Note: the PDK is modified. The flow below ran on ASAP7 with modified .lib files, in which the cells' delays, pin capacitances and power were randomly rescaled. The results are therefore not those of the original ASAP7. The other PDK files (.lef, .gds, wire RC) are unchanged.

[config.mk]
export PLATFORM = asap7
export DESIGN_NAME = inst_fetch
export DESIGN_NICKNAME = d
export VERILOG_FILES = /design/src/rtl/sirius_fetch_pkg.sv /design/src/rtl/fetch_slot_sel.sv /design/src/rtl/inst_fetch.sv
export SDC_FILE = /design/constraint.sdc
export NUM_CORES = 1
export LEC_CHECK = 0
export ABC_AREA = 1
export BUFFER_PORTS_ARGS = -buffer_cell BUFx2_ASAP7_75t_R
export CORE_MARGIN = 0.5
export CORE_UTILIZATION = 50
export CORNER = TC
export CTS_CLUSTER_DIAMETER = 5
export DETAILED_ROUTE_END_ITERATION = 10
export PLACE_DENSITY = 0.83
export SLEW_MARGIN = 40
export SYNTH_ARGS = -nofsm -noshare
export SYNTH_HDL_FRONTEND = slang
export SYNTH_HIERARCHICAL = 1
export SYNTH_MINIMUM_KEEP_SIZE = 0
export SYNTH_SLANG_ARGS = --single-unit
export TC_NLDM_LIB_FILES = /design/modified/asap7sc7p5t_AO_RVT_TT_nldm_211120.lib /design/modified/asap7sc7p5t_INVBUF_RVT_TT_nldm_220122.lib /design/modified/asap7sc7p5t_OA_RVT_TT_nldm_211120.lib /design/modified/asap7sc7p5t_SIMPLE_RVT_TT_nldm_211120.lib /design/modified/asap7sc7p5t_SEQ_RVT_TT_nldm_220123.lib
[constraint.sdc]
# times in ps, capacitances in fF
create_clock -name clk -period 200 [get_ports clk]
set_input_delay 10 -clock clk [delete_from_list [all_inputs] [get_ports clk]]
set_output_delay 10 -clock clk [all_outputs]
set_load 10 [all_outputs]
[src/rtl/sirius_fetch_pkg.sv]
// Shared fetch-unit types: FSM state encoding, reset vector and slot record.
package sirius_fetch_pkg;

  typedef enum logic [1:0] {LOAD, REQ, WAIT, HOLD} fetch_state_e;

  localparam logic [31:0] RESET_PC = 32'hbfc0_0000;

  typedef struct packed {
    logic        valid;
    logic [31:0] inst;
    logic [31:0] pc;
  } fetch_slot_t;

  function automatic logic [31:0] align8(input logic [31:0] addr);
    return {addr[31:3], 3'b000};
  endfunction

endpackage

[src/rtl/fetch_slot_sel.sv]
// Splits a 64-bit cache line into the two decode slots based on which word the PC points at.
module fetch_slot_sel
  import sirius_fetch_pkg::*;
(
  input  logic [63:0] rdata,
  input  logic [31:0] fpc,
  output fetch_slot_t slot_1,
  output fetch_slot_t slot_2
);

  // An odd-word PC only has the upper word left in this line.
  always_comb begin
    slot_1.valid = 1'b1;
    slot_1.inst  = fpc[2] ? rdata[63:32] : rdata[31:0];
    slot_1.pc    = fpc;
    slot_2.valid = ~fpc[2];
    slot_2.inst  = rdata[63:32];
    slot_2.pc    = fpc + 32'd4;
  end

endmodule

[src/rtl/inst_fetch.sv]
// Dual-issue instruction fetch: one aligned 64-bit cache request at a time, pair held for decode.
// Optional build macro FETCH_ADEL_CHECK_EN turns misaligned PCs into an address-error slot.
module inst_fetch #(
  parameter logic [31:0] RESET_PC = sirius_fetch_pkg::RESET_PC
) (
  input  logic        clk,
  input  logic        rst,
  input  logic [31:0] pc_address,
  input  logic        flush,
  output logic        ic_req,
  output logic [31:0] ic_addr,
  input  logic        ic_ack,
  input  logic        ic_rvalid,
  input  logic [63:0] ic_rdata,
  input  logic        id_ready,
  output logic        id_valid_1,
  output logic        id_valid_2,
  output logic [31:0] id_inst_1,
  output logic [31:0] id_inst_2,
  output logic [31:0] id_pc_1,
  output logic [31:0] id_pc_2,
  output logic        id_adel,
  output logic        inst_ok_1,
  output logic        inst_ok_2
);
  import sirius_fetch_pkg::*;

  fetch_state_e state, state_n;
  logic         kill, kill_n;
  logic         req_n;
  logic [31:0]  addr_n;
  logic [31:0]  fpc, fpc_n;
  logic         adel_n;
  logic         addr_err;
  fetch_slot_t  slot_1, slot_2, slot_1_n, slot_2_n, sel_1, sel_2;

  fetch_slot_sel u_slot_sel (
    .rdata  (ic_rdata),
    .fpc    (fpc),
    .slot_1 (sel_1),
    .slot_2 (sel_2)
  );

`ifdef FETCH_ADEL_CHECK_EN
  assign addr_err = |pc_address[1:0];
`else
  assign addr_err = 1'b0;
`endif

  assign inst_ok_1  = (state == HOLD) && id_ready && !flush;
  assign inst_ok_2  = inst_ok_1 && slot_2.valid;
  assign id_valid_1 = slot_1.valid;
  assign id_valid_2 = slot_2.valid;
  assign id_inst_1  = slot_1.inst;
  assign id_inst_2  = slot_2.inst;
  assign id_pc_1    = slot_1.pc;
  assign id_pc_2    = slot_2.pc;

  always_comb begin
    state_n  = state;
    kill_n   = kill;
    req_n    = ic_req;
    addr_n   = ic_addr;
    fpc_n    = fpc;
    adel_n   = id_adel;
    slot_1_n = slot_1;
    slot_2_n = slot_2;
    case (state)
      LOAD: begin
        if (!flush) begin
          if (addr_err) begin
            slot_1_n = '{valid: 1'b1, inst: 32'h0, pc: pc_address};
            slot_2_n = '{valid: 1'b0, inst: 32'h0, pc: pc_address + 32'd4};
            adel_n   = 1'b1;
            state_n  = HOLD;
          end else begin
            fpc_n   = pc_address;
            addr_n  = align8(pc_address);
            req_n   = 1'b1;
            state_n = REQ;
          end
        end
      end
      REQ: begin
        if (flush) kill_n = 1'b1;
        if (ic_ack) begin
          req_n   = 1'b0;
          state_n = WAIT;
        end
      end
      WAIT: begin
        // A killed response still has to be drained before the next request.
        if (ic_rvalid) begin
          if (kill || flush) begin
            kill_n  = 1'b0;
            state_n = LOAD;
          end else begin
            slot_1_n = sel_1;
            slot_2_n = sel_2;
            state_n  = HOLD;
          end
        end else if (flush) begin
          kill_n = 1'b1;
        end
      end
      HOLD: begin
        if (flush || id_ready) begin
          slot_1_n.valid = 1'b0;
          slot_2_n.valid = 1'b0;
          adel_n         = 1'b0;
          state_n        = LOAD;
        end
      end
      default: state_n = LOAD;
    endcase
  end

  always_ff @(posedge clk) begin
    if (rst) begin
      state   <= LOAD;
      kill    <= 1'b0;
      ic_req  <= 1'b0;
      ic_addr <= RESET_PC;
      id_adel <= 1'b0;
      slot_1  <= '{valid: 1'b0, inst: 32'h0, pc: RESET_PC};
      slot_2  <= '{valid: 1'b0, inst: 32'h0, pc: RESET_PC + 32'd4};
    end else begin
      state   <= state_n;
      kill    <= kill_n;
      ic_req  <= req_n;
      ic_addr <= addr_n;
      id_adel <= adel_n;
      slot_1  <= slot_1_n;
      slot_2  <= slot_2_n;
    end
  end

  always_ff @(posedge clk) begin
    fpc <= fpc_n;
  end

  always_ff @(posedge clk) begin
    if (!rst) assert (!(ic_ack && ic_rvalid));
  end

endmodule

[asap7_excerpts/config.mk]
# From asap7/config.mk (excerpt)
# A value set with ?= is a default, which the design's own settings replace.
export DONT_USE_CELLS          = *x1p*_ASAP7* *xp*_ASAP7*
export DONT_USE_CELLS          += SDF* ICG*
export PLACE_DENSITY ?= 0.60
export MIN_ROUTING_LAYER       ?= M2
export MIN_CLK_ROUTING_LAYER   ?= M4
export MAX_ROUTING_LAYER       ?= M7
[asap7_excerpts/tech.lef]
# From asap7/lef/asap7_tech_1x_201209.lef (excerpt)
LAYER M2
  TYPE ROUTING ;
  DIRECTION HORIZONTAL ;
  WIDTH 0.018 ;
  PITCH 0.045 0.036 ;
END M2
LAYER M3
  TYPE ROUTING ;
  DIRECTION VERTICAL ;
  PITCH 0.036 ;
  WIDTH 0.018 ;
END M3
LAYER M4
  TYPE ROUTING ;
  DIRECTION HORIZONTAL ;
  PITCH 0.048 ;
  WIDTH 0.024 ;
END M4
LAYER M5
  TYPE ROUTING ;
  DIRECTION VERTICAL ;
  PITCH 0.048 ;
  WIDTH 0.024 ;
END M5
LAYER M6
  TYPE ROUTING ;
  DIRECTION HORIZONTAL ;
  PITCH 0.064 ;
  WIDTH 0.032 ;
END M6
LAYER M7
  TYPE ROUTING ;
  DIRECTION VERTICAL ;
  PITCH 0.064 ;
  WIDTH 0.032 ;
  TYPE ROUTING ;
  DIRECTION VERTICAL ;
END M7
# From asap7/lef/asap7sc7p5t_28_R_1x_220121a.lef (excerpt)
SITE asap7sc7p5t
  CLASS CORE ;
  SIZE 0.054 BY 0.270 ;
END asap7sc7p5t
[asap7_excerpts/setRC.tcl]
# From asap7/setRC.tcl (excerpt)
# Resistance in kohm and capacitance in fF, per um of wire. Final timing uses extracted values instead.
set_layer_rc -layer M2 -resistance 4.62311E-02 -capacitance 1.84542E-01
set_layer_rc -layer M3 -resistance 3.63251E-02 -capacitance 1.53955E-01
set_layer_rc -layer M4 -resistance 2.03083E-02 -capacitance 1.89434E-01
set_layer_rc -layer M5 -resistance 1.93005E-02 -capacitance 1.71593E-01
set_layer_rc -layer M6 -resistance 1.18619E-02 -capacitance 1.76146E-01
set_layer_rc -layer M7 -resistance 1.25311E-02 -capacitance 1.47030E-01
set_wire_rc -signal -resistance 3.23151E-02 -capacitance 1.73323E-01
set_wire_rc -clock -resistance 5.13971E-02 -capacitance 1.44549E-01
[asap7_excerpts/modified/cells.lib]
/* Modified .lib (not the original ASAP7 values) */
/* An excerpt, not the whole library; the values are the modified ones that the flow read. Cells:
   for some kinds of gate, the type with the most instances after synthesis of the first run. Some
   cells of the worst setup path after layout of the first run are included. Some of that path's
   arcs have their delay table, with only the index points near the path's slews and loads. Where
   several tables fit an arc's edges, the slowest sets its delay; tables that set no delay on this
   path are left out. The other tables are samples, cut to their first index points. Units and
   nominal conditions, the same in each file, are given once. Other cells, attributes and tables are
   omitted. */
/* /design/modified/asap7sc7p5t_AO_RVT_TT_nldm_211120.lib (modified) */
library (asap7sc7p5t_AO_RVT_TT_nldm_211120) {
  delay_model : table_lookup;
  capacitive_load_unit (1,ff);
  leakage_power_unit : "1pW";
  time_unit : "1ps";
  voltage_unit : "1V";
  nom_voltage : 0.7;
  lu_table_template (delay_template_7x7_x1) {
    variable_1 : input_net_transition;
    variable_2 : total_output_net_capacitance;
  }
  power_lut_template (power_template_7x7_x1) {
    variable_1 : input_transition_time;
    variable_2 : total_output_net_capacitance;
  }
  cell (AO21x2_ASAP7_75t_R) {
    area : 0.10206;
    pin (Y) {
      direction : output;
      function : "(A1 * A2) + (B)";
      timing () {
        related_pin : "B";
        timing_sense : positive_unate;
        timing_type : combinational;
        when : "(!A1 * A2)";
        cell_rise (delay_template_7x7_x1) {
          index_1 ("5, 10, 20");
          index_2 ("1.44, 2.88, 5.76");
          values ( \
            "13.6005, 16.4529, 21.6548", \
            "15.1792, 18.0454, 23.2303", \
            "18.0026, 20.8458, 26.0599" \
          );
        }
      }
    }
    pin (A1) {
      direction : input;
      capacitance : 0.478452;
    }
    pin (A2) {
      direction : input;
      capacitance : 0.491748;
    }
    pin (B) {
      direction : input;
      capacitance : 0.492304;
    }
  }
  cell (AOI21x1_ASAP7_75t_R) {
    area : 0.11664;
    leakage_power () {
      value : 134.577;
    }
    pin (Y) {
      direction : output;
      function : "(!A1 * !B) + (!A2 * !B)";
      internal_power () {
        related_pin : "B";
        when : "(!A1 * !A2)";
        rise_power (power_template_7x7_x1) {
          index_1 ("5, 10, 20");
          index_2 ("0.36, 0.72");
          values ( \
            "0.253657, 0.257604", \
            "0.247912, 0.252821", \
            "0.24765, 0.247589" \
          );
        }
      }
    }
    pin (A1) {
      direction : input;
      capacitance : 0.956767;
    }
    pin (A2) {
      direction : input;
      capacitance : 0.828429;
    }
    pin (B) {
      direction : input;
      capacitance : 0.975558;
    }
  }
}
/* /design/modified/asap7sc7p5t_INVBUF_RVT_TT_nldm_220122.lib (modified) */
library (asap7sc7p5t_INVBUF_RVT_TT_nldm_211120) {
  lu_table_template (delay_template_7x7_x1) {
    variable_1 : input_net_transition;
    variable_2 : total_output_net_capacitance;
  }
  cell (BUFx2_ASAP7_75t_R) {
    area : 0.0729;
    leakage_power () {
      value : 144.612;
    }
    pin (Y) {
      direction : output;
      function : "A";
    }
    pin (A) {
      direction : input;
      capacitance : 0.416738;
    }
  }
  cell (BUFx6f_ASAP7_75t_R) {
    area : 0.1458;
    pin (Y) {
      direction : output;
      function : "A";
      timing () {
        related_pin : "A";
        timing_sense : positive_unate;
        timing_type : combinational;
        cell_fall (delay_template_7x7_x1) {
          index_1 ("10, 20");
          index_2 ("2.88, 5.76, 11.52");
          values ( \
            "12.7338, 14.3541, 17.0666", \
            "15.3075, 16.9048, 19.6176" \
          );
        }
      }
    }
    pin (A) {
      direction : input;
      capacitance : 0.938239;
    }
  }
  cell (INVx1_ASAP7_75t_R) {
    area : 0.04374;
    leakage_power () {
      value : 75.2034;
    }
    pin (Y) {
      direction : output;
      function : "!A";
      timing () {
        related_pin : "A";
        timing_sense : negative_unate;
        timing_type : combinational;
        cell_fall (delay_template_7x7_x1) {
          index_1 ("10, 20, 40");
          index_2 ("0.72, 1.44");
          values ( \
            "7.94441, 10.4644", \
            "10.4093, 13.7755", \
            "13.6671, 18.3573" \
          );
        }
      }
    }
    pin (A) {
      direction : input;
      capacitance : 0.446348;
    }
  }
}
/* /design/modified/asap7sc7p5t_OA_RVT_TT_nldm_211120.lib (modified) */
library (asap7sc7p5t_OA_RVT_TT_nldm_211120) {
  lu_table_template (delay_template_7x7_x1) {
    variable_1 : input_net_transition;
    variable_2 : total_output_net_capacitance;
  }
  power_lut_template (power_template_7x7_x1) {
    variable_1 : input_transition_time;
    variable_2 : total_output_net_capacitance;
  }
  cell (OA21x2_ASAP7_75t_R) {
    area : 0.10206;
    leakage_power () {
      value : 312.967;
    }
    pin (Y) {
      direction : output;
      function : "(A1 * B) + (A2 * B)";
      internal_power () {
        related_pin : "B";
        when : "(!A1 * A2)";
        rise_power (power_template_7x7_x1) {
          index_1 ("5, 10, 20");
          index_2 ("1.44, 2.88");
          values ( \
            "0.120142, 0.125948", \
            "0.117581, 0.123212", \
            "0.114687, 0.117293" \
          );
        }
      }
    }
    pin (A1) {
      direction : input;
      capacitance : 0.443747;
    }
    pin (A2) {
      direction : input;
      capacitance : 0.467913;
    }
    pin (B) {
      direction : input;
      capacitance : 0.458123;
    }
  }
  cell (OAI21x1_ASAP7_75t_R) {
    area : 0.11664;
    pin (Y) {
      direction : output;
      function : "(!A1 * !A2) + (!B)";
      timing () {
        related_pin : "A1";
        timing_sense : negative_unate;
        timing_type : combinational;
        cell_rise (delay_template_7x7_x1) {
          index_1 ("5, 10");
          index_2 ("0.72, 1.44, 2.88");
          values ( \
            "7.43875, 9.49061, 13.5628", \
            "8.53099, 10.6034, 14.7013" \
          );
        }
      }
    }
    pin (A1) {
      direction : input;
      capacitance : 0.88992;
    }
    pin (A2) {
      direction : input;
      capacitance : 0.761998;
    }
    pin (B) {
      direction : input;
      capacitance : 1.00055;
    }
  }
}
/* /design/modified/asap7sc7p5t_SIMPLE_RVT_TT_nldm_211120.lib (modified) */
library (asap7sc7p5t_SIMPLE_RVT_TT_nldm_211120) {
  lu_table_template (delay_template_7x7_x1) {
    variable_1 : input_net_transition;
    variable_2 : total_output_net_capacitance;
  }
  cell (AND2x2_ASAP7_75t_R) {
    area : 0.08748;
    leakage_power () {
      value : 236.662;
    }
    pin (Y) {
      direction : output;
      function : "(A * B)";
      timing () {
        related_pin : "A";
        timing_sense : positive_unate;
        timing_type : combinational;
        cell_rise (delay_template_7x7_x1) {
          index_1 ("5, 10");
          index_2 ("1.44, 2.88");
          values ( \
            "14.9124, 17.6622", \
            "15.842, 18.5835" \
          );
        }
      }
    }
    pin (A) {
      direction : input;
      capacitance : 0.352828;
    }
    pin (B) {
      direction : input;
      capacitance : 0.384215;
    }
  }
  cell (NAND2x1_ASAP7_75t_R) {
    area : 0.08748;
    leakage_power () {
      value : 148.714;
    }
    pin (Y) {
      direction : output;
      function : "(!A) + (!B)";
      timing () {
        related_pin : "B";
        timing_sense : negative_unate;
        timing_type : combinational;
        cell_rise (delay_template_7x7_x1) {
          index_1 ("10, 20");
          index_2 ("0.72, 1.44");
          values ( \
            "9.1458, 11.8517", \
            "11.9776, 15.1019" \
          );
        }
      }
    }
    pin (A) {
      direction : input;
      capacitance : 0.891165;
    }
    pin (B) {
      direction : input;
      capacitance : 0.891298;
    }
  }
  cell (NOR2x1_ASAP7_75t_R) {
    area : 0.08748;
    leakage_power () {
      value : 92.731;
    }
    pin (Y) {
      direction : output;
      function : "(!A * !B)";
    }
    pin (A) {
      direction : input;
      capacitance : 0.801088;
    }
    pin (B) {
      direction : input;
      capacitance : 0.813744;
    }
  }
  cell (NOR2x2_ASAP7_75t_R) {
    area : 0.1458;
    pin (Y) {
      direction : output;
      function : "(!A * !B)";
      timing () {
        related_pin : "A";
        timing_sense : negative_unate;
        timing_type : combinational;
        cell_rise (delay_template_7x7_x1) {
          index_1 ("10, 20");
          index_2 ("2.88, 5.76");
          values ( \
            "15.9174, 22.4902", \
            "19.0426, 25.6651" \
          );
        }
      }
    }
    pin (A) {
      direction : input;
      capacitance : 1.54463;
    }
    pin (B) {
      direction : input;
      capacitance : 1.64066;
    }
  }
  cell (OR3x1_ASAP7_75t_R) {
    area : 0.08748;
    leakage_power () {
      value : 110.641;
    }
    pin (Y) {
      direction : output;
      function : "(A) + (B) + (C)";
    }
    pin (A) {
      direction : input;
      capacitance : 0.597424;
    }
    pin (B) {
      direction : input;
      capacitance : 0.558593;
    }
    pin (C) {
      direction : input;
      capacitance : 0.558881;
    }
  }
  cell (OR4x1_ASAP7_75t_R) {
    area : 0.10206;
    pin (Y) {
      direction : output;
      function : "(A) + (B) + (C) + (D)";
      timing () {
        related_pin : "A";
        timing_sense : positive_unate;
        timing_type : combinational;
        cell_fall (delay_template_7x7_x1) {
          index_1 ("5, 10, 20");
          index_2 ("0.72, 1.44, 2.88");
          values ( \
            "23.1838, 26.1646, 30.9669", \
            "23.7574, 26.7283, 31.554", \
            "25.4585, 28.4359, 33.2425" \
          );
        }
      }
    }
    pin (A) {
      direction : input;
      capacitance : 0.602137;
    }
    pin (B) {
      direction : input;
      capacitance : 0.557374;
    }
    pin (C) {
      direction : input;
      capacitance : 0.553255;
    }
    pin (D) {
      direction : input;
      capacitance : 0.572904;
    }
  }
  cell (TIEHIx1_ASAP7_75t_R) {
    area : 0.04374;
    leakage_power () {
      value : 1.01713;
    }
    pin (H) {
      direction : output;
      function : "1";
    }
  }
  cell (XOR2x2_ASAP7_75t_R) {
    area : 0.16038;
    leakage_power () {
      value : 277.582;
    }
    pin (Y) {
      direction : output;
      function : "(A * !B) + (!A * B)";
      timing () {
        related_pin : "A";
        timing_sense : positive_unate;
        timing_type : combinational;
        when : "!B";
        cell_rise (delay_template_7x7_x1) {
          index_1 ("5, 10, 20");
          index_2 ("1.44, 2.88");
          values ( \
            "23.9652, 28.0296", \
            "25.2202, 29.2818", \
            "27.5473, 31.5899" \
          );
        }
      }
    }
    pin (A) {
      direction : input;
      capacitance : 0.856378;
    }
    pin (B) {
      direction : input;
      capacitance : 0.903989;
    }
  }
}
/* /design/modified/asap7sc7p5t_SEQ_RVT_TT_nldm_220123.lib (modified) */
library (asap7sc7p5t_SEQ_RVT_TT_nldm_220123) {
  lu_table_template (delay_template_7x7) {
    variable_1 : input_net_transition;
    variable_2 : total_output_net_capacitance;
  }
  power_lut_template (passive_power_template_7x1) {
    variable_1 : input_transition_time;
  }
  cell (DFFHQNx1_ASAP7_75t_R) {
    area : 0.2916;
    leakage_power () {
      value : 218.25;
    }
    pin (QN) {
      direction : output;
      function : "IQN";
      timing () {
        related_pin : "CLK";
        timing_sense : non_unate;
        timing_type : rising_edge;
        cell_fall (delay_template_7x7) {
          index_1 ("5, 10, 20, 40");
          index_2 ("1.44, 2.88");
          values ( \
            "39.997, 46.5665", \
            "41.3695, 47.9396", \
            "43.9551, 50.5239", \
            "48.4024, 54.9699" \
          );
        }
      }
    }
    pin (CLK) {
      direction : input;
      capacitance : 0.422515;
      internal_power () {
        when : "(!D * !QN)";
        fall_power (passive_power_template_7x1) {
          index_1 ("5, 10");
          values ( \
            "0.573837, 0.570405" \
          );
        }
      }
    }
    pin (D) {
      direction : input;
      capacitance : 0.497352;
    }
    ff (IQN,IQNN) {
      clocked_on : "CLK";
      next_state : "!D";
    }
  }
}
(results with the modified .lib)
* Use of the excerpt's cells after synthesis of the first run
Instances and area:
- INVx1 | number 237, total area 10.366 µm²
- DFFHQNx1 | number 195, total area 56.862 µm²
- AOI21x1 | number 135, total area 15.746 µm²
- OA21x2 | number 109, total area 11.125 µm²
- AND2x2 | number 102, total area 8.923 µm²
- BUFx2 | number 102, total area 7.436 µm²
- NAND2x1 | number 65, total area 5.686 µm²
- OAI21x1 | number 57, total area 6.648 µm²
- BUFx6f | number 13, total area 1.895 µm²
- OR3x1 | number 13, total area 1.137 µm²
- AO21x2 | number 10, total area 1.021 µm²
- NOR2x1 | number 10, total area 0.875 µm²
- XOR2x2 | number 6, total area 0.962 µm²
- OR4x1 | number 6, total area 0.612 µm²
- NOR2x2 | number 2, total area 0.292 µm²
- TIEHIx1 | number 1, total area 0.044 µm²
- other types (21) | number 128, total area 13.545 µm²
- total | number 1191, total area 143.176 µm²

* Slew, load and delay along the final worst setup path of the first run
With extracted wires. A load is pins plus wire; the timer also models wire resistance, so a delay can differ from the table's value at that load.
Start of the path: path kind register -> register, launch clock arrival 53.5 ps
Arc by arc:
- DFFHQNx1 | timing arc CLK->QN, edge in and out rise->fall, wire delay to the input 0.0 ps, input slew 11.7 ps, fanout 2, load 1.55 fF, arc delay 42.3 ps
- INVx2 | timing arc A->Y, edge in and out fall->rise, wire delay to the input 0.1 ps, input slew 20.4 ps, fanout 3, load 3.30 fF, arc delay 16.2 ps
- NAND2x2 | timing arc B->Y, edge in and out rise->fall, wire delay to the input 0.2 ps, input slew 19.7 ps, fanout 2, load 2.46 fF, arc delay 11.0 ps
- NOR2x2 | timing arc A->Y, edge in and out fall->rise, wire delay to the input 0.2 ps, input slew 12.8 ps, fanout 5, load 5.55 fF, arc delay 22.1 ps
- NAND2x2 | timing arc A->Y, edge in and out rise->fall, wire delay to the input 1.7 ps, input slew 35.4 ps, fanout 3, load 2.44 fF, arc delay 13.0 ps
- BUFx6f | timing arc A->Y, edge in and out fall->fall, wire delay to the input 0.2 ps, input slew 13.2 ps, fanout 2, load 1.50 fF, arc delay 12.8 ps
- OR4x1 | timing arc A->Y, edge in and out fall->fall, wire delay to the input 0.2 ps, input slew 4.6 ps, fanout 1, load 1.16 fF, arc delay 24.9 ps
- NAND2x1 | timing arc B->Y, edge in and out fall->rise, wire delay to the input 0.2 ps, input slew 12.6 ps, fanout 1, load 0.53 fF, arc delay 9.1 ps
- INVx1 | timing arc A->Y, edge in and out rise->fall, wire delay to the input 0.0 ps, input slew 10.4 ps, fanout 1, load 0.93 fF, arc delay 8.8 ps
- OAI21x1 | timing arc A1->Y, edge in and out fall->rise, wire delay to the input 0.1 ps, input slew 9.5 ps, fanout 1, load 0.52 fF, arc delay 7.8 ps
- AO21x2 | timing arc B->Y, edge in and out rise->rise, wire delay to the input 0.0 ps, input slew 12.2 ps, fanout 1, load 0.61 fF, arc delay 14.1 ps
End of the path: arrival time 238.6 ps, data required time 243.9 ps, path slack 5.2 ps

(results with the modified .lib)
==> results of run 1 <==
per-layer routing:
layer | track usage, % | vias to the layer above | part of all wire (%) | routed length [µm]
M5 | 3.02 | 6 | 2.7 | 91
M6 | 0 | 0 | 0 | 0
M7 | 0 | - | 0 | 0
M2 | 28.1 | 6019 | 35 | 1200
M4 | 4.83 | 138 | 11 | 381
M3 | 27.5 | 792 | 51 | 1730
M1 | - | 4625 | - | -
per-stage QoR:
step / worst slack [ps] / hold WS, ps / power [mW] / TNS (ps)
detailed placement: -3.16 / 28.7 / 2.75 / -7.10
global placement: 3.30 / 28.8 / 2.74 / 0
floorplan: 0.0569 / 18.0 / 2.50 / 0
finish: 5.22 / 2.11 / 3.68 / 0
global route: -1.97 / 0.346 / 3.79 / -4.77
CTS: 0.245 / 0.119 / 3.64 / 0
layout make-up:
| class | count | area [µm²] |
|---|---|---|
| clock buffer | 18 | 3.47 |
| clock inverter | 14 | 2.61 |
| fill | 1173 | 92.3 |
| inverter | 243 | 11.1 |
| multi-input combinational | 612 | 63.8 |
| sequential | 195 | 56.9 |
| tap | 124 | 3.62 |
| tie | 5 | 0.219 |
| timing repair buffer | 629 | 48.0 |
cells in the final DEF (no fill, tap or decap), types with 8 or more instances in the layout:
| cell type | synthesis | final |
|---|---|---|
| OR3x1 | 13 | 13 |
| INVx1 | 237 | 213 |
| AO21x2 | 10 | 10 |
| AO21x1 | 54 | 54 |
| INVx2 | 3 | 29 |
| BUFx3 | 12 | 84 |
| AND2x2 | 102 | 102 |
| NAND2x1 | 65 | 63 |
| DFFHQNx1 | 195 | 195 |
| BUFx2 | 102 | 531 |
| OA21x2 | 109 | 109 |
| OAI21x1 | 57 | 57 |
| BUFx10 | 0 | 16 |
| NOR2x1 | 10 | 10 |
| BUFx6f | 13 | 12 |
| OR2x2 | 8 | 8 |
| AOI21x1 | 135 | 135 |
power breakdown:
group	internal, mW	total (mW)	switching [mW]
combinational	0.612	1.40	0.788
sequential	1.41	1.47	0.0656
clock	0.398	0.812	0.414
flip-flops by register name, indices dropped and copies added, names as in the netlist:
register    flops
id_valid_2      1
id_valid_1      1
id_pc_2        32
fpc            32
ic_addr        29
kill            1
ic_req          1
id_inst_1      32
id_pc_1        32
id_inst_2      32
state           2
timing repair:
action | in CTS | in global routing
hold endpoints to repair | 131 | 0
setup buffers | 1 | 12
setup endpoints to repair | 7 | 11
pin swaps | 1 | 3
hold buffers | 270 | 0
gates resized for setup | 4 | 25
kinds of logic after synthesis:
group | count (synthesis) | share of synthesized area (%)
xor+xnor | 16 | 1.84
compound gates | 367 | 27.6
other cells | 2 | 0.0611
flops | 195 | 39.7
simple gates | 229 | 15.0
buf+inv | 382 | 15.8
critical path, delay by kind of cell, from the launching register on:
family	cells	cell delay, ps
AO/OA/AOI/OAI	2	22
buffers and inverters	3	38
flip-flops	1	42
AND/OR/NAND/NOR	5	80
path summary, 6_finish.rpt:
kind | startpoint | end | slack (ps) | depth (start not counted)
worst max-delay path | fpc[3] | id_pc_2[26] | 5 | 10
worst min-delay path | rst | id_inst_1[29] | 2 | 3
worst max register to register | fpc[3] | id_pc_2[26] | 5 | 10
worst min register to register | fpc[30] | fpc[30] | 38 | 1
==> results.cfg, run 1 <==
[final_layout]
utilization_pct = 67.3
drive_gt1_share_pct = 55.1
design_area_um2 = 190
nets = 1805
num_antenna_cells = 0
instances_no_fill = 1840
area_delta_synth_final_pct = 32.5

[placement]
portBuffers = 263
place_area_um2 = 162
dp_cells = 1525
dp_hpwl_um = 2260
place_congestion = 0.576

[setup_path]
path_cells = INVx2 -> NAND2x2 -> NOR2x2 -> NAND2x2 -> BUFx6f -> OR4x1 -> NAND2x1 -> INVx1 -> OAI21x1 -> AO21x2
worstPathArrival_ps = 239
required_ps = 244
critical_path_class = reg2reg
path_max_fanout = 5
cp_common_cell = NAND2x2
start_kind = register
cp-end-kind = register
critPathSlowestCell = DFFHQNx1
crit_path_max_incr_delay_ps = 42

[synthesis]
synth.most_common_cell = INVx1
synth_top_area_share_pct = 39.7
synthTopCellsByArea = DFFHQNx1 40%, AOI21x1 11%, OA21x2 7.8%
synth_area_per_cell_um2 = 0.120
ys_seq_area_share_pct = 39.7
postSynth.asyncResetShare_pct = 0
synth.cell_area_um2 = 143
synth_cells = 1191
ys_types = 37
yosys.area.top_type = DFFHQNx1
synth_commonest_cells = 237 x INVx1, 195 x DFFHQNx1, 135 x AOI21x1
synth-main-ff-cell = DFFHQNx1
ys_ff_latch = 195
yosys_warnings = 33

[global_route]
grt_util_all_layers_pct = 13.1
overflow = 0
grt_max_degree = 40
grt_pass1_vias = 11200
grt_pass1_wl_um = 5460

[power_and_ir_drop]
leakagePower_nw = 228
peakVddDrop_v = 0.0105
power.density_nw_per_um2 = 19400

[clock_network]
cts_tree = done
cts_sinks = 195
insertion_delay_ps = 56
cts-root-buf = BUFx4
htreeDepth = 4
numCtsBuffers = 17
clk_pin_slew_worst_paths_ps = 12
cts_buffer_depth = 2

[detailed_routing]
vias = 11600
ant_nets = 0
drtIter0Drc = 219
dr.pass1.iters = 4
drt-vias-per-instance = 6.29
drt_wl_total_um = 3400
drc = 0
avgRoutedWirePerCell_um = 1.85

[floorplanning]
coreArea_um2 = 282
fp-row-count = 62
die_x_um = 17.9
die_y_um = 17.9
initial_core_util_pct = 50.8
ioPinCount = 268
die_area_um2 = 321

[sta]
max_freq_mhz = 5130
hold_viol = 0
fin_crit_ps = 195
slew_headroom_pct = 79.8
fin_skew_ps = 5.03
drv_slew = 0
setup_violations = 0
min_period_over_period_pct = 97.4
rsz0062_at_grt = yes
worstMarginPinSlew_ps = 64.7

[outcome]
status = finished, final reports clean

[run]
max_cap_viol_count = 0

[min_path]
hp-class = in2reg
Note: power is estimated with default switching activity, not from simulation.
==> inputs of run 2 (changes only) <==
--- a/config.mk
+++ b/config.mk
@@ -10,3 +10,3 @@
 export CORE_MARGIN = 0.5
-export CORE_UTILIZATION = 50
+export CORE_UTILIZATION = 54
 export CORNER = TC
@@ -14,3 +14,3 @@
 export DETAILED_ROUTE_END_ITERATION = 10
-export PLACE_DENSITY = 0.83
+export PLACE_DENSITY = 0.86
 export SLEW_MARGIN = 40
@@ -18,4 +18,2 @@
 export SYNTH_HDL_FRONTEND = slang
-export SYNTH_HIERARCHICAL = 1
-export SYNTH_MINIMUM_KEEP_SIZE = 0
 export SYNTH_SLANG_ARGS = --single-unit
==> constraint.sdc (replaced) <==
# times in ps, capacitances in fF
create_clock -name clk -period 190 [get_ports clk]
set_input_delay 0 -clock clk [delete_from_list [all_inputs] [get_ports clk]]
set_output_delay 0 -clock clk [all_outputs]
set_load 10 [all_outputs]
(results with the modified .lib)
==> results.cfg, run 2 <==
[synthesis]
ys_types = 31
postSynth.asyncResetShare_pct = 0
synth_commonest_cells = 211 x INVx1, 193 x DFFHQNx1, 151 x OA21x2
yosys_warnings = 1
synth_top_area_share_pct = 42.2
synth.most_common_cell = INVx1
ys_ff_latch = 193
synth.cell_area_um2 = 133
yosys.area.top_type = DFFHQNx1
ys_seq_area_share_pct = 42.2
synthTopCellsByArea = DFFHQNx1 42%, OA21x2 12%, INVx1 6.9%
synth-main-ff-cell = DFFHQNx1
synth_area_per_cell_um2 = 0.119
synth_cells = 1122

[floorplanning]
die_area_um2 = 280
fp-row-count = 58
die_y_um = 16.7
initial_core_util_pct = 54.4
coreArea_um2 = 245
ioPinCount = 268
die_x_um = 16.7

[detailed_routing]
wl_m4_um = 460
avgRoutedWirePerCell_um = 1.99
vias = 12000
drtIter0Drc = 182
drt-vias-per-instance = 6.74
ant_nets = 0
drc = 0
wl_m3_um = 1840
dr.pass1.iters = 4
drt_wl_total_um = 3550
wl_m2_um = 1150

[setup_path]
critical_path_class = reg2reg
path_max_fanout = 34
start_kind = register
critical_path.startpoint = state[1]
cp-end-kind = register
r2r-start = state[1]
worstPathArrival_ps = 230
required_ps = 233

[min_path]
hp-start = ic_rdata[0]
hp-class = in2reg

[final_layout]
final_common_cell = BUFx2
nets = 1753
fillers = 999
area_delta_synth_final_pct = 35.8
utilization_pct = 73.9
drive_gt1_share_pct = 54.1
num_antenna_cells = 0
layout_common_cells = 552 x BUFx2, 209 x INVx1, 193 x DFFHQNx1, 151 x OA21x2, 103 x AO21x1

[power_and_ir_drop]
leakagePower_nw = 227
power.total_mw = 3.50
power.density_nw_per_um2 = 19300
peakVddDrop_v = 0.00814

[sta]
fin_skew_ps = 5.84
hold_viol = 0
drv_slew = 0
fin_crit_ps = 187
hold-worst-slack_ps = 2.24
worstMarginPinSlew_ps = 75.4
max_freq_mhz = 5360
setup_violations = 0
min_period_over_period_pct = 98.2
rsz0062_at_grt = yes
slew_headroom_pct = 76.4

[global_route]
grt_util_all_layers_pct = 15.2
overflow = 0
grt_max_degree = 44
grt_pass1_vias = 11300
grt_pass1_wl_um = 5560

[clock_network]
htreeDepth = 4
cts-root-buf = BUFx4
insertion_delay_ps = 56
cts_buffer_depth = 2
cts_tree = done
cts_sinks = 193
clk_pin_slew_worst_paths_ps = 14
numCtsBuffers = 17

[run]
max_cap_viol_count = 0

[placement]
portBuffers = 263
place_congestion = 0.576
dp_hpwl_um = 2170

[outcome]
status = finished, final reports clean
-- run 2: cell count changes in the layout (fill, tap and decap cells not counted), sizes merged, moves of 10 or more --
cell / before / now
OR3: 13 / 24
OAI21: 57 / 30
AND2: 102 / 92
AND3: 10 / 72
INV: 252 / 229
NOR2: 12 / 43
NAND2: 70 / 52
OA21: 109 / 151
BUF: 647 / 608
AOI21: 135 / 20
AO21: 64 / 103
-- run 2: timing repair --
item	4_1_cts	5_1_grt
setup endpoints to repair	1	25
hold buffers	290	1
gates cloned	0	1
resized for setup	1	10
pin swaps	0	2
hold endpoints to repair	159	1
setup buffers	0	1
-- run 2: report_power, final --
part	total (mW)	leakage, nW	internal [mW]	switching (mW)
combinational	1.09	178	0.479	0.612
sequential	1.53	40.5	1.43	0.0941
clock	0.879	8.98	0.429	0.449
-- run 2: through the flow --
stage	cell area, µm²	setup slack [ps]	setup TNS [ps]	cells
after CTS	181	0.301	0	1777
after floorplan	134	0.711	0	1125
after detailed placement	154	9.28	0	1455
final	181	3.43	0	1780
after global routing	181	-1.01	-1.11	1780
after global placement	154	11.5	0	1455
-- run 2: worst paths after layout --
kind                            slack, ps  depth (start not counted)            end
worst max-delay path                    3                          8  id_inst_2[29]
worst min-delay path                    2                          5   id_inst_1[0]
worst max register to register          3                          8  id_inst_2[29]
worst min register to register         42                          1     id_pc_1[2]
-- run 2: critical path, cell delays in order (launching register included) --
cell,delay (ps)
DFFHQNx1,46
INVx3,9
AND3x4,19
NAND2x2,10
BUFx10,21
BUFx12f,20
NAND2x1,10
AOI21x1,9
BUFx2,14
-- run 2: area by class of cell --
class                           instances  area (µm²)  area share, %
Clock buffer                           18        3.47           1.91
Clock inverter                         14        2.51           1.38
Inverter                              219        9.80           5.41
Multi-Input combinational cell        626        60.9           33.6
Sequential cell                       193        56.3           31.0
Tap cell                              116        3.38           1.87
Tie cell                                4       0.175         0.0965
Timing Repair Buffer                  590        44.7           24.7
-- run 2: metal layers --
metal	GRT usage [%]	part of all wire [%]
M6	0	0
M2	32.5	32
M7	0	0
M3	33.3	52
M4	4.72	13
M5	3.14	2.8
-- run 2: kinds of logic after synthesis --
logic type	Yosys count	synth area share [%]
flops	193	42.2
compound gates	323	24.7
xor+xnor	5	0.601
buf+inv	302	12.2
other cells	1	0.0328
simple gates	298	20.4
